`src/rtl/arbitro_pkg.sv`:
```
// -----------------------------------------------------------------------------
// arbitro_pkg
// Shared definitions for the data-memory arbiter: the FSM state encoding and
// the port index constants used by the arbiter and its round-robin pointer.
// No ports (package).
// -----------------------------------------------------------------------------
package arbitro_pkg;

    typedef enum logic [1:0] {
        OCIOSO  = 2'd0,
        ACESSO  = 2'd1,
        CONCLUI = 2'd2
    } estado_t;

    localparam logic PORTA_CPU   = 1'b0;
    localparam logic PORTA_CARGA = 1'b1;

endpackage

```
`src/rtl/ponteiro_rr.sv`:
```
// -----------------------------------------------------------------------------
// ponteiro_rr
// Round-robin pointer for the two-port data-memory arbiter. Holds the index of
// the last port served and picks the winner among the current requests.
// Ports:
//   clk, reset   clock, asynchronous active-high reset
//   req_i        {m1_req, m0_req}
//   atualiza_i   strobe: store porta_i as the last port served
//   porta_i      index of the port just served
//   vencedor_o   winning port index (meaningful when valido_o is high)
//   valido_o     at least one request is pending
//   last_gnt_o   index of the last port served (1 out of reset)
// -----------------------------------------------------------------------------
module ponteiro_rr
    import arbitro_pkg::*;
(
    input  logic       clk,
    input  logic       reset,
    input  logic [1:0] req_i,
    input  logic       atualiza_i,
    input  logic       porta_i,
    output logic       vencedor_o,
    output logic       valido_o,
    output logic       last_gnt_o
);

    logic last_gnt_q;

    // Starting at PORTA_CARGA makes the CPU port win the first tie.
    always_ff @(posedge clk or posedge reset) begin
        if (reset) begin
            last_gnt_q <= PORTA_CARGA;
        end else if (atualiza_i) begin
            last_gnt_q <= porta_i;
        end
    end

    always_comb begin
        valido_o = |req_i;
        case (req_i)
            2'b01:   vencedor_o = PORTA_CPU;
            2'b10:   vencedor_o = PORTA_CARGA;
            // On a tie the port that was not served last wins.
            2'b11:   vencedor_o = ~last_gnt_q;
            default: vencedor_o = PORTA_CPU;
        endcase
    end

    assign last_gnt_o = last_gnt_q;

endmodule

```
`src/rtl/arbitro_memoria_dados.sv`:
```
// -----------------------------------------------------------------------------
// arbitro_memoria_dados
// Two-port arbiter in front of the single-port data memory. Port 0 is the CPU
// D_rd/D_wr path, port 1 the loader / I/O master. One transaction at a time:
// OCIOSO picks a winner and latches its command, ACESSO drives the memory for
// MEM_LAT cycles (reads) or one cycle (writes), CONCLUI pulses the winner's
// ack and always returns to OCIOSO, leaving one bubble between transactions.
// Ports:
//   clk, reset                     clock, asynchronous active-high reset
//   m0_req/wr/addr/wdata           port 0 command (hold stable until ack)
//   m0_ack, m0_rdata               port 0 completion pulse, registered read data
//   m1_*                           same for port 1
//   mem_addr/rd/wr/wdata           memory side, zero outside ACESSO
//   mem_rdata                      memory read data
//   busy                           FSM not idle
//   last_gnt                       index of the last port served
// -----------------------------------------------------------------------------
module arbitro_memoria_dados
    import arbitro_pkg::*;
#(
    parameter int ADDR_W  = 8,
    parameter int DATA_W  = 8,
    parameter int MEM_LAT = 1
) (
    input  logic              clk,
    input  logic              reset,
    input  logic              m0_req,
    input  logic              m0_wr,
    input  logic [ADDR_W-1:0] m0_addr,
    input  logic [DATA_W-1:0] m0_wdata,
    output logic              m0_ack,
    output logic [DATA_W-1:0] m0_rdata,
    input  logic              m1_req,
    input  logic              m1_wr,
    input  logic [ADDR_W-1:0] m1_addr,
    input  logic [DATA_W-1:0] m1_wdata,
    output logic              m1_ack,
    output logic [DATA_W-1:0] m1_rdata,
    output logic [ADDR_W-1:0] mem_addr,
    output logic              mem_rd,
    output logic              mem_wr,
    output logic [DATA_W-1:0] mem_wdata,
    input  logic [DATA_W-1:0] mem_rdata,
    output logic              busy,
    output logic              last_gnt
);

    localparam logic [2:0] LAT_C = 3'(MEM_LAT);

    estado_t           estado_q, estado_d;
    logic [2:0]        cont_q, cont_d;
    logic              porta_q, porta_d;
    logic              wr_q, wr_d;
    logic [ADDR_W-1:0] addr_q, addr_d;
    logic [DATA_W-1:0] wdata_q, wdata_d;
    logic [DATA_W-1:0] rdata0_q, rdata0_d;
    logic [DATA_W-1:0] rdata1_q, rdata1_d;

    logic              vencedor;
    logic              valido;
    logic              em_acesso;
    logic              em_conclui;
    logic              sel_wr;
    logic [ADDR_W-1:0] sel_addr;
    logic [DATA_W-1:0] sel_wdata;

    ponteiro_rr u_ponteiro (
        .clk        (clk),
        .reset      (reset),
        .req_i      ({m1_req, m0_req}),
        .atualiza_i (em_conclui),
        .porta_i    (porta_q),
        .vencedor_o (vencedor),
        .valido_o   (valido),
        .last_gnt_o (last_gnt)
    );

    assign sel_wr    = (vencedor == PORTA_CARGA) ? m1_wr    : m0_wr;
    assign sel_addr  = (vencedor == PORTA_CARGA) ? m1_addr  : m0_addr;
    assign sel_wdata = (vencedor == PORTA_CARGA) ? m1_wdata : m0_wdata;

    always_comb begin
        estado_d = estado_q;
        cont_d   = cont_q;
        porta_d  = porta_q;
        wr_d     = wr_q;
        addr_d   = addr_q;
        wdata_d  = wdata_q;
        rdata0_d = rdata0_q;
        rdata1_d = rdata1_q;
        case (estado_q)
            OCIOSO: begin
                if (valido) begin
                    porta_d  = vencedor;
                    wr_d     = sel_wr;
                    addr_d   = sel_addr;
                    wdata_d  = sel_wdata;
                    cont_d   = sel_wr ? 3'd1 : LAT_C;
                    estado_d = ACESSO;
                end
            end
            ACESSO: begin
                cont_d = cont_q - 3'd1;
                // Last access cycle: memory data is valid now for a read.
                if (cont_q == 3'd1) begin
                    if (!wr_q) begin
                        if (porta_q == PORTA_CARGA) begin
                            rdata1_d = mem_rdata;
                        end else begin
                            rdata0_d = mem_rdata;
                        end
                    end
                    estado_d = CONCLUI;
                end
            end
            CONCLUI: estado_d = OCIOSO;
            default: estado_d = OCIOSO;
        endcase
    end

    always_ff @(posedge clk or posedge reset) begin
        if (reset) begin
            estado_q <= OCIOSO;
            cont_q   <= 3'd0;
            porta_q  <= PORTA_CPU;
            wr_q     <= 1'b0;
            rdata0_q <= '0;
            rdata1_q <= '0;
        end else begin
            estado_q <= estado_d;
            cont_q   <= cont_d;
            porta_q  <= porta_d;
            wr_q     <= wr_d;
            rdata0_q <= rdata0_d;
            rdata1_q <= rdata1_d;
        end
    end

    // Address/data latches are only observed through the ACESSO gating below,
    // so they need no reset.
    always_ff @(posedge clk) begin
        addr_q  <= addr_d;
        wdata_q <= wdata_d;
    end

    // Memory side decoded from registered state only: no requester input can
    // reach the strobes combinationally, and reset clears them immediately.
    assign em_acesso  = (estado_q == ACESSO);
    assign em_conclui = (estado_q == CONCLUI);

    assign mem_addr  = em_acesso ? addr_q  : '0;
    assign mem_wdata = em_acesso ? wdata_q : '0;
    assign mem_rd    = em_acesso & ~wr_q;
    assign mem_wr    = em_acesso &  wr_q;

    assign m0_ack   = em_conclui & (porta_q == PORTA_CPU);
    assign m1_ack   = em_conclui & (porta_q == PORTA_CARGA);
    assign m0_rdata = rdata0_q;
    assign m1_rdata = rdata1_q;
    assign busy     = (estado_q != OCIOSO);

endmodule

```
`config.mk`:
```
export PLATFORM = ihp-sg13g2
export DESIGN_NAME = arbitro_memoria_dados
export DESIGN_NICKNAME = d
export VERILOG_FILES = /design/src/rtl/arbitro_pkg.sv /design/src/rtl/ponteiro_rr.sv /design/src/rtl/arbitro_memoria_dados.sv
export SDC_FILE = /design/constraint.sdc
export NUM_CORES = 1
export LEC_CHECK = 0
export BUFFER_PORTS_ARGS = -buffer_cell sg13g2_buf_2
export CORE_MARGIN = 20
export CORE_UTILIZATION = 35
export CTS_BUF_LIST = sg13g2_buf_4
export DETAILED_ROUTE_END_ITERATION = 7
export PLACE_DENSITY_LB_ADDON = 0.2
export SYNTH_ARGS = -nofsm -noshare
export SYNTH_HDL_FRONTEND = slang
export SYNTH_SLANG_ARGS = --single-unit
```
`constraint.sdc`:
```
create_clock -name clk -period 2.33 [get_ports clk]
set_input_delay 0.1165 -clock clk [delete_from_list [all_inputs] [get_ports clk]]
set_output_delay 0.1165 -clock clk [all_outputs]
set_load 0.05 [all_outputs]
```
==> impl_metrics.env, run 1 <==
export IMPL_cp_arrival_ns=1.13
export IMPL_path_class="flop to primary output"
export IMPL_synth_top_area_share_pct=52.1
export IMPL_cts_sinks=40
export IMPL_drt_total_wl_um=8650
export IMPL_ff_latch_area_um2=1960
export IMPL_io_buffers=83
export IMPL_root_buffer="buf_4"
export IMPL_cts_tree="built"
export IMPL_antenna_found_initial=0
export IMPL_ys_ff_latch=40
export IMPL_slew_violations=0
export IMPL_firstDrtPassIters=4
export IMPL_fin_crit_sh_pct=53.3
export IMPL_viasPerCell=5.76
export IMPL_ir_drop_mv=9.08
export IMPL_cp_max_fo=8
export IMPL_grt_start_max_net_pins=9
export IMPL_die_y_um=144
export IMPL_numCtsBuffers=9
export IMPL_reg2reg_slack_ns=1.20
export IMPL_pwr_density_cell_nw_per_um2=705
export IMPL_max_freq_ghz=0.805
export IMPL_clockBufferDepth=2
export IMPL_wire_per_inst_um=26.4
export IMPL_min_delay_path_depth=3
export IMPL_drv_fanout=0
export IMPL_ys_top_cells_by_area="dfrbpq_1, mux2_1, a221oi_1"
export IMPL_seq_area_frac_synth_pct=52.1
export IMPL_reg2reg_from="estado_q[0]"
export IMPL_stdcell_count=328
export IMPL_relSlewSlack_pct=90.3
export IMPL_rows=26
export IMPL_endpoint_kind="primary output"
export IMPL_metal3_length_um=4270
export IMPL_maxCapViolations=0
export IMPL_taps=0
export IMPL_path_clk_slew_ns=0.04
export IMPL_grt_total_usage_pct=5.99
export IMPL_wl_metal4_um=222
export IMPL_synthDistinctLibCells=27
export IMPL_cp_required_ns=2.21
export IMPL_final_fill_count=616
export IMPL_clk_latency_ns=0.22
export IMPL_drc=0
export IMPL_io_pins=84
export IMPL_place_hpwl_um=7040
export IMPL_vias=1890
export IMPL_grt_pass1_wl_um=13200
export IMPL_crit_chain="nand2b_1 -> buf_1 -> nor2_1 -> buf_2"
export IMPL_worstMarginPinSlew_ns=0.244
export IMPL_avgSynthCellArea_um2=17.5
export IMPL_hold_path_class="input port to flop"
export IMPL_synth_top_area_cell="dfrbpq_1"
export IMPL_regToRegEndpoint="m1_rdata[6]"
export IMPL_ys_warnings_count=1
export IMPL_place_congestion=0.534
export IMPL_netlist_area_um2=3760
export IMPL_drive_gt1_share_pct=29.9
export IMPL_wl_metal2_um=4160
export IMPL_setup_violations=0
export IMPL_coreArea_um2=10100
export IMPL_slowest_stage="dfrbpq_1"
export IMPL_dpl_cell_count=319
export IMPL_ff2ff_path_depth=3
export IMPL_detail_route_antenna_nets=0
export IMPL_yosysMostFrequentCell="dfrbpq_1"
export IMPL_n_antenna_cell=0
export IMPL_timing_final_crit_period_ns=1.24
export IMPL_grt_overflow_total=0
export IMPL_setup_tns_ns=0
export IMPL_p_leak_nw=361
export IMPL_cts_htree_levels=3
export IMPL_syn2layout_area_growth_pct=25.9
export IMPL_dr_first_iter_drc_count=79
export IMPL_syn_instance_count=215
export IMPL_fp_dieW_um=144
export IMPL_synth_common_cells="dfrbpq_1, inv_1, nor2_1"
export IMPL_top_layer="Metal4"
export IMPL_min_from="m0_wdata[4]"
export IMPL_ctsHoldBuffers=0
export IMPL_skew_ns=0.00443
export IMPL_critPathLaunchType="flop"
export IMPL_power_w=0.00334
export IMPL_synthFlopType="dfrbpq_1"
export IMPL_rsz0062_at_grt="no"
export IMPL_cts_setup_buffers=0
export IMPL_nets=376
export IMPL_whs_ns=0.0677
export IMPL_grt_pass1_vias=2017
export IMPL_utilization_pct=46.7
export IMPL_outcome="finished, final reports clean"
export IMPL_multi_input_area_um2=1480
export IMPL_cts_resized=0
export IMPL_critPathMaxStageDelay_ns=0.24
export IMPL_hold_end="wdata_q[4]"
export IMPL_start_util_pct=37.1
export IMPL_fp_dieArea_um2=20600
export IMPL_finalHoldViolCount=0
## final cells by class
| type | count | share of cell area, % |
|---|---|---|
| clock buffers | 9 | 2.76 |
| inverters | 24 | 2.83 |
| multi-input cells | 134 | 31.3 |
| flip-flops and latches | 40 | 41.4 |
| tie cells | 16 | 2.45 |
| repair buffers | 105 | 19.3 |
## through the flow
stage | cell area (µm²) | worst slack (ns)
final | 4740 | 1.09
after global routing | 4740 | 0.933
after CTS | 4740 | 1.04
after detailed placement | 4610 | 1.21
after global placement | 4610 | 1.25
after floorplan | 3870 | 1.41
## critical path, delay by kind of cell, from the launching register on
family / cells / cell delay (ns)
flip-flops: 1 / 0.24
buffers and inverters: 2 / 0.36
AND/OR/NAND/NOR: 2 / 0.30
## flip-flops by register name, summed over array words and instances, names as in the netlist
register,count
addr_q,8
m0_rdata,8
m1_rdata,8
wdata_q,8
cont_q,3
estado_q,2
porta_q,1
u_ponteiro.last_gnt_o,1
wr_q,1
## worst max path at each step
| stage | startpoint | slack [ns] | endpoint | cells after the start |
|---|---|---|---|---|
| global route | estado_q[0] | 0.93 | mem_addr[7] | 4 |
| CTS | estado_q[0] | 1.04 | mem_addr[7] | 4 |
| floorplan | estado_q[0] | 1.41 | m1_rdata[0] | 4 |
| detailed placement | estado_q[0] | 1.21 | m1_rdata[6] | 3 |
| global placement | m1_req | 1.25 | addr_q[5] | 7 |
| finish | estado_q[1] | 1.09 | mem_addr[7] | 4 |
## metal layers
metal,track usage [%],up-vias
Metal3,10.6,50
Metal4,0,0
Metal5,0,-
Metal1,-,997
Metal2,13.7,843
## report_power, final
| group | switching, W | internal (W) |
|---|---|---|
| clock network | 0.000144 | 0.000141 |
| logic | 0.00107 | 0.000487 |
| registers | 0.000110 | 0.00138 |
## kinds of logic after synthesis
group	count (synthesis)	share of synthesized area, %
buf+inv	40	8.29
simple gates	62	14.7
compound gates	56	17.0
flops	40	52.1
mux	16	7.72
other cells	1	0.193
## cell usage in the layout, fill, tap and decap left out, types with 3 or more instances in the layout
master and count:
a221oi_1 17, a22oi_1 18, and2_1 18, buf_1 22, buf_2 83, buf_4 9, dfrbpq_1 40, inv_1 22
mux2_1 16, nand3_1 3, nor2_1 21, nor2b_1 4, nor3_1 3, o21ai_1 19, tiehi 16
Note: power is estimated with default switching activity, not from simulation.
==> inputs of run 2 (changes only) <==
clock period = 1.2 ns   (was 2.33 ns; I/O delays follow)
==> run 2 against run 1 <==
Compared with the run above: critical path depth is 1 higher; cell area up 3.7%; die area stayed put; critical path type unchanged.
==> impl_metrics.env, run 2 (synthesis results as in run 1) <==
export IMPL_place_congestion=0.533
export IMPL_reg2reg_slack_ns=0.18
export IMPL_rows=26
export IMPL_dr_first_iter_drc_count=85
export IMPL_pwr_density_cell_nw_per_um2=1350
export IMPL_final_common_cell="buf_2"
export IMPL_fin_ws_ns=0.0972
export IMPL_relSlewSlack_pct=89.7
export IMPL_die_y_um=144
export IMPL_critPathMaxStageDelay_ns=0.19
export IMPL_clk_latency_ns=0.22
export IMPL_reg2reg_from="estado_q[1]"
export IMPL_slew_violations=0
export IMPL_root_buffer="buf_4"
export IMPL_taps=0
export IMPL_skew_ns=0.00437
export IMPL_hold_path_class="input port to flop"
export IMPL_path_clk_slew_ns=0.04
export IMPL_hold_end="wdata_q[3]"
export IMPL_fp_dieW_um=144
export IMPL_path_class="flop to primary output"
export IMPL_endpoint_kind="primary output"
export IMPL_min_from="m0_wdata[3]"
export IMPL_detail_route_antenna_nets=0
export IMPL_drt_total_wl_um=8710
export IMPL_grt_total_usage_pct=5.78
export IMPL_nets=385
export IMPL_grt_overflow_total=0
export IMPL_vias=1881
export IMPL_fin_crit_sh_pct=91.9
export IMPL_n_antenna_cell=0
export IMPL_antenna_found_initial=0
export IMPL_max_freq_ghz=0.907
export IMPL_start_util_pct=37.1
export IMPL_timing_final_crit_period_ns=1.10
export IMPL_final_fill_count=610
export IMPL_grt_pass1_vias=1981
export IMPL_final_cell_mix="buf_2, dfrbpq_1, inv_1, buf_1, nor2_1"
export IMPL_path_buf_inv=4
export IMPL_wire_per_inst_um=25.9
export IMPL_regToRegEndpoint="m0_rdata[6]"
export IMPL_cts_tree="built"
export IMPL_drc=0
export IMPL_setup_violations=0
export IMPL_ff2ff_path_depth=3
export IMPL_cp_startpoint="estado_q[0]"
export IMPL_syn2layout_area_growth_pct=30.6
export IMPL_firstDrtPassIters=4
export IMPL_cpMostUsedCell="buf_1"
export IMPL_coreArea_um2=10100
export IMPL_post_place_ws_ns=0.155
export IMPL_ir_drop_mv=12.7
export IMPL_place_hpwl_um=7080
export IMPL_p_leak_nw=355
export IMPL_worstMarginPinSlew_ns=0.257
export IMPL_outcome="finished, final reports clean"
export IMPL_io_buffers=83
export IMPL_min_delay_path_depth=3
export IMPL_clockBufferDepth=2
export IMPL_cts_htree_levels=3
export IMPL_cp_required_ns=1.14
export IMPL_setup_tns_ns=0
export IMPL_cp_arrival_ns=1.04
export IMPL_numCtsBuffers=9
export IMPL_cp_max_fo=8
export IMPL_fp_dieArea_um2=20600
export IMPL_drive_gt1_share_pct=30.6
export IMPL_finalHoldViolCount=0
export IMPL_viasPerCell=5.58
export IMPL_cp_depth=5
export IMPL_slowest_stage="buf_2"
export IMPL_critPathTopFamily="buffers and inverters"
export IMPL_crit_chain="buf_1 -> nor2_2 -> inv_2 -> buf_1 -> buf_2"
export IMPL_rsz0062_at_grt="no"
export IMPL_cts_sinks=40
export IMPL_grt_pass1_wl_um=12700
export IMPL_critPathLaunchType="flop"
export IMPL_maxCapViolations=0
export IMPL_grt_start_max_net_pins=9
export IMPL_drv_fanout=0
export IMPL_io_pins=84
-- run 2: cell type report --
type / count / area [µm²] / share of cell area [%]
flip-flops and latches: 40 / 1960 / 39.9
multi-input cells: 134 / 1490 / 30.3
repair buffers: 114 / 1080 / 22.0
inverters: 24 / 134 / 2.73
clock buffers: 9 / 131 / 2.66
tie cells: 16 / 116 / 2.36
-- run 2: worst reg2reg max path: stages (launching register included) --
cell	delay [ns]
dfrbpq_1	0.24
nor2b_2	0.11
and4_1	0.34
mux2_1	0.21
-- run 2: power breakdown --
part / switching, W / total [W] / internal [W]
clock: 0.000278 / 0.000553 / 0.000274
sequential: 0.000202 / 0.00288 / 0.00268
combinational: 0.00211 / 0.00318 / 0.00107
total: 0.00259 / 0.00662 / 0.00402
-- run 2: how the worst max path moves through the flow --
stage	to	slack, ns
after global routing	busy	0.008
after detailed placement	mem_addr[5]	0.15
after global placement	m0_rdata[1]	0.20
after CTS	mem_addr[5]	0.03
after floorplan	m1_rdata[0]	0.28
final	busy	0.1
-- run 2: what timing repair did --
action | in CTS | in global routing
endpoints found under the setup margin | 11 | 17
gates resized for setup | 1 | 7
hold endpoints to repair | 4 | 1
setup buffers | 2 | 0
hold buffers | 4 | 1
-- run 2: stage by stage --
stage | utilization [%] | area (µm²) | cells | hold slack [ns] | total power (W)
3_3_place_gp | 45.8 | 4650 | 321 | 0.241 | 0.00599
4_1_cts | 47.9 | 4860 | 336 | 0.000322 | 0.00662
3_5_place_dp | 45.8 | 4650 | 321 | 0.242 | 0.00602
6_report | 48.4 | 4910 | 337 | 0.0176 | 0.00662
5_1_grt | 48.4 | 4910 | 337 | 0.000531 | 0.00693
2_1_floorplan | - | 3870 | 230 | 0.165 | 0.00507
-- run 2: per-layer routing --
layer | track usage [%] | vias to the layer above | wire, µm
Metal5 | 0 | - | 0
Metal4 | 0 | 0 | 148
Metal3 | 10.2 | 23 | 4190
Metal1 | - | 1021 | -
Metal2 | 13.2 | 837 | 4370
==> inputs of run 3 (changes only) <==
ABC_AREA = 1   (was not set)
==> run 3 against run 2 <==
Compared with the run above: largest power group is now registers; fmax grew 6.5%; critical endpoint is now mem_addr[4]; combinational power shrank 7.9%; cell area is essentially flat; non-clock buffer count shrank 7; highest routed layer unchanged; synthesized area grew 4.7%; clock skew shrank 0.0013 ns; global-route usage shrank 0.21 points.
==> impl_metrics.env, run 3 <==
export IMPL_outcome="finished, final reports clean"
export IMPL_regToRegEndpoint="wdata_q[1]"
export IMPL_busiest_layer="Metal2"
export IMPL_whs_ns=0.0187
export IMPL_antenna_found_initial=0
export IMPL_metal2_usage_pct=13.8
export IMPL_cp_arrival_ns=0.98
export IMPL_rows=27
export IMPL_cp_startpoint="estado_q[1]"
export IMPL_endpoint_kind="primary output"
export IMPL_coreArea_um2=10800
export IMPL_dr_first_iter_drc_count=71
export IMPL_dpl_cell_count=370
export IMPL_synth_common_cells="nand2_1, nand3_1, dfrbpq_1"
export IMPL_skew_ns=0.00302
export IMPL_pwr_share_comb_pct=45.3
export IMPL_fp_dieArea_um2=21300
export IMPL_ys_ff_latch=40
export IMPL_grt_total_usage_pct=5.57
export IMPL_max_freq_ghz=0.966
export IMPL_p_int_w=0.00392
export IMPL_path_class="flop to primary output"
export IMPL_timing_final_crit_period_ns=1.04
export IMPL_drc=0
export IMPL_cts_htree_levels=3
export IMPL_drive_gt1_share_pct=31.5
export IMPL_metal3_length_um=3760
export IMPL_syn2layout_area_growth_pct=24.8
export IMPL_ys_top_cells_by_area="dfrbpq_1, nand2_1, nand3_1"
export IMPL_vias=1894
export IMPL_grt_overflow_total=0
export IMPL_detail_route_antenna_nets=0
export IMPL_avgSynthCellArea_um2=15.0
export IMPL_io_pins=84
export IMPL_die_y_um=146
export IMPL_place_congestion=0.558
export IMPL_wire_per_inst_um=22.4
export IMPL_n_antenna_cell=0
export IMPL_cp_required_ns=1.14
export IMPL_ff2ff_path_depth=6
export IMPL_ys_warnings_count=1
export IMPL_grt_pass1_vias=2076
export IMPL_wl_metal4_um=36
export IMPL_worstMarginPinSlew_ns=0.295
export IMPL_seq_area_frac_synth_pct=49.7
export IMPL_p_leak_nw=388
export IMPL_seqPwrFrac_pct=46.0
export IMPL_cp_max_fo=8
export IMPL_yosysMostFrequentCell="nand2_1"
export IMPL_place_hpwl_um=6950
export IMPL_relSlewSlack_pct=88.2
export IMPL_grt_pass1_wl_um=13100
export IMPL_synth_top_area_cell="dfrbpq_1"
export IMPL_synthDistinctLibCells=21
export IMPL_slew_violations=0
export IMPL_start_util_pct=36.5
export IMPL_final_cell_mix="buf_2, nand2_1, nand3_1, dfrbpq_1, buf_1"
export IMPL_drv_fanout=0
export IMPL_synth_compound_area_share_pct=1.98
export IMPL_fin_crit_sh_pct=86.3
export IMPL_metal3_usage_pct=9.07
export IMPL_cts_tree="built"
export IMPL_reg2reg_from="estado_q[0]"
export IMPL_netlist_area_um2=3940
export IMPL_clockBufferDepth=2
export IMPL_reg2reg_slack_ns=0.20
export IMPL_synthXorXnorAreaFrac_pct=0
export IMPL_pwr_density_cell_nw_per_um2=1310
export IMPL_firstDrtPassIters=4
export IMPL_setup_tns_ns=0
export IMPL_synth_comb_area_leader="simple AND/OR/NAND/NOR gates"
export IMPL_nets=429
export IMPL_syn_instance_count=263
export IMPL_crit_end="mem_addr[4]"
export IMPL_rsz0062_at_grt="no"
export IMPL_viasPerCell=4.97
export IMPL_final_common_cell="buf_2"
export IMPL_use_metal4_pct=0
export IMPL_clkPwrFrac_pct=8.6
export IMPL_fp_dieW_um=146
export IMPL_io_buffers=83
export IMPL_wl_metal2_um=4740
export IMPL_cts_sinks=40
export IMPL_fin_ws_ns=0.165
export IMPL_numCtsBuffers=9
export IMPL_post_place_ws_ns=0.206
export IMPL_synthSimpleGateAreaFrac_pct=38.6
export IMPL_stdcell_count=381
export IMPL_root_buffer="buf_4"
export IMPL_clk_latency_ns=0.22
export IMPL_synthFlopType="dfrbpq_1"
export IMPL_drt_total_wl_um=8540
export IMPL_ir_drop_mv=8.52
export IMPL_p_sw_w=0.00254
export IMPL_grt_start_max_net_pins=9
export IMPL_taps=0
export IMPL_hold_path_class="input port to flop"
export IMPL_maxCapViolations=0
export IMPL_muxShareOfSynthArea_pct=0
export IMPL_cts_setup_buffers=0
export IMPL_critPathLaunchType="flop"
export IMPL_path_clk_slew_ns=0.04
export IMPL_sw_frac_of_total_pct=39.3
export IMPL_synth_top_area_share_pct=49.7
export IMPL_finalHoldViolCount=0
export IMPL_setup_violations=0
## run 3: cell types whose count changed after synthesis, moves of 12 or more
cell	before	now
and2_1	18	0
nor2b_1	4	16
nor2_1	21	6
a221oi_1	17	0
nand2_1	0	71
nand3_1	3	53
o21ai_1	19	3
a22oi_1	18	0
mux2_1	16	0
## run 3: worst min path at each step
stage	from	to	slack [ns]	cells past startpoint
finish	mem_rdata[2]	m0_rdata[2]	0.02	3
global route	mem_rdata[2]	m0_rdata[2]	0.002	3
CTS	mem_rdata[1]	m1_rdata[1]	0.005	3
detailed placement	mem_rdata[1]	m1_rdata[1]	0.25	3
global placement	mem_rdata[1]	m1_rdata[1]	0.24	3
floorplan	mem_rdata[0]	m0_rdata[0]	0.17	2
## run 3: area by class of cell
type,instances,area (µm²)
Timing Repair Buffer,107,947
Inverter,26,163
Clock buffer,9,131
Tie cell,16,116
Multi-Input combinational cell,183,1600
Fill cell,683,5860
Sequential cell,40,1960
## run 3: kinds of logic (layout without fill, tap and decap cells)
kind of cell	count (synthesis)	after routing
DFF	40	40
other	1	16
AOI/OAI and AO/OA	8	8
and+or+nand+nor	175	175
buffers and inverters	39	142
## run 3: through the flow
stage	total power, W	utilization, %	area (µm²)
2_1_floorplan	0.00520	-	4050
3_3_place_gp	0.00595	44.1	4750
3_5_place_dp	0.00597	44.1	4750
4_1_cts	0.00654	45.3	4880
5_1_grt	0.00686	45.6	4920
6_report	0.00647	45.6	4920
## run 3: metal layers
metal   vias up  part of all wire (%)
Metal5        -                     0
Metal1     1079                     -
Metal3       10                    44
Metal2      805                    56
Metal4        0                  0.42
## run 3: power groups by stage
stage	clock network (W)	registers [W]	logic [W]
after CTS	0.000581	0.00298	0.00298
after floorplan	0	0.00338	0.00182
after global routing	0.000628	0.00303	0.00320
final	0.000558	0.00298	0.00293
after detailed placement	0	0.00301	0.00297
after global placement	0	0.00299	0.00295
## run 3: worst max-delay path, stage by stage (launching register included)
cell,delay [ns]
dfrbpq_1,0.21
inv_4,0.04
nand2_2,0.10
buf_2,0.16
nor2b_1,0.08
buf_2,0.16
## run 3: what timing repair did
action,CTS,global route
hold buffers,0,2
setup endpoints to repair,0,1
resized for setup,0,1
endpoints found under the hold margin,0,2
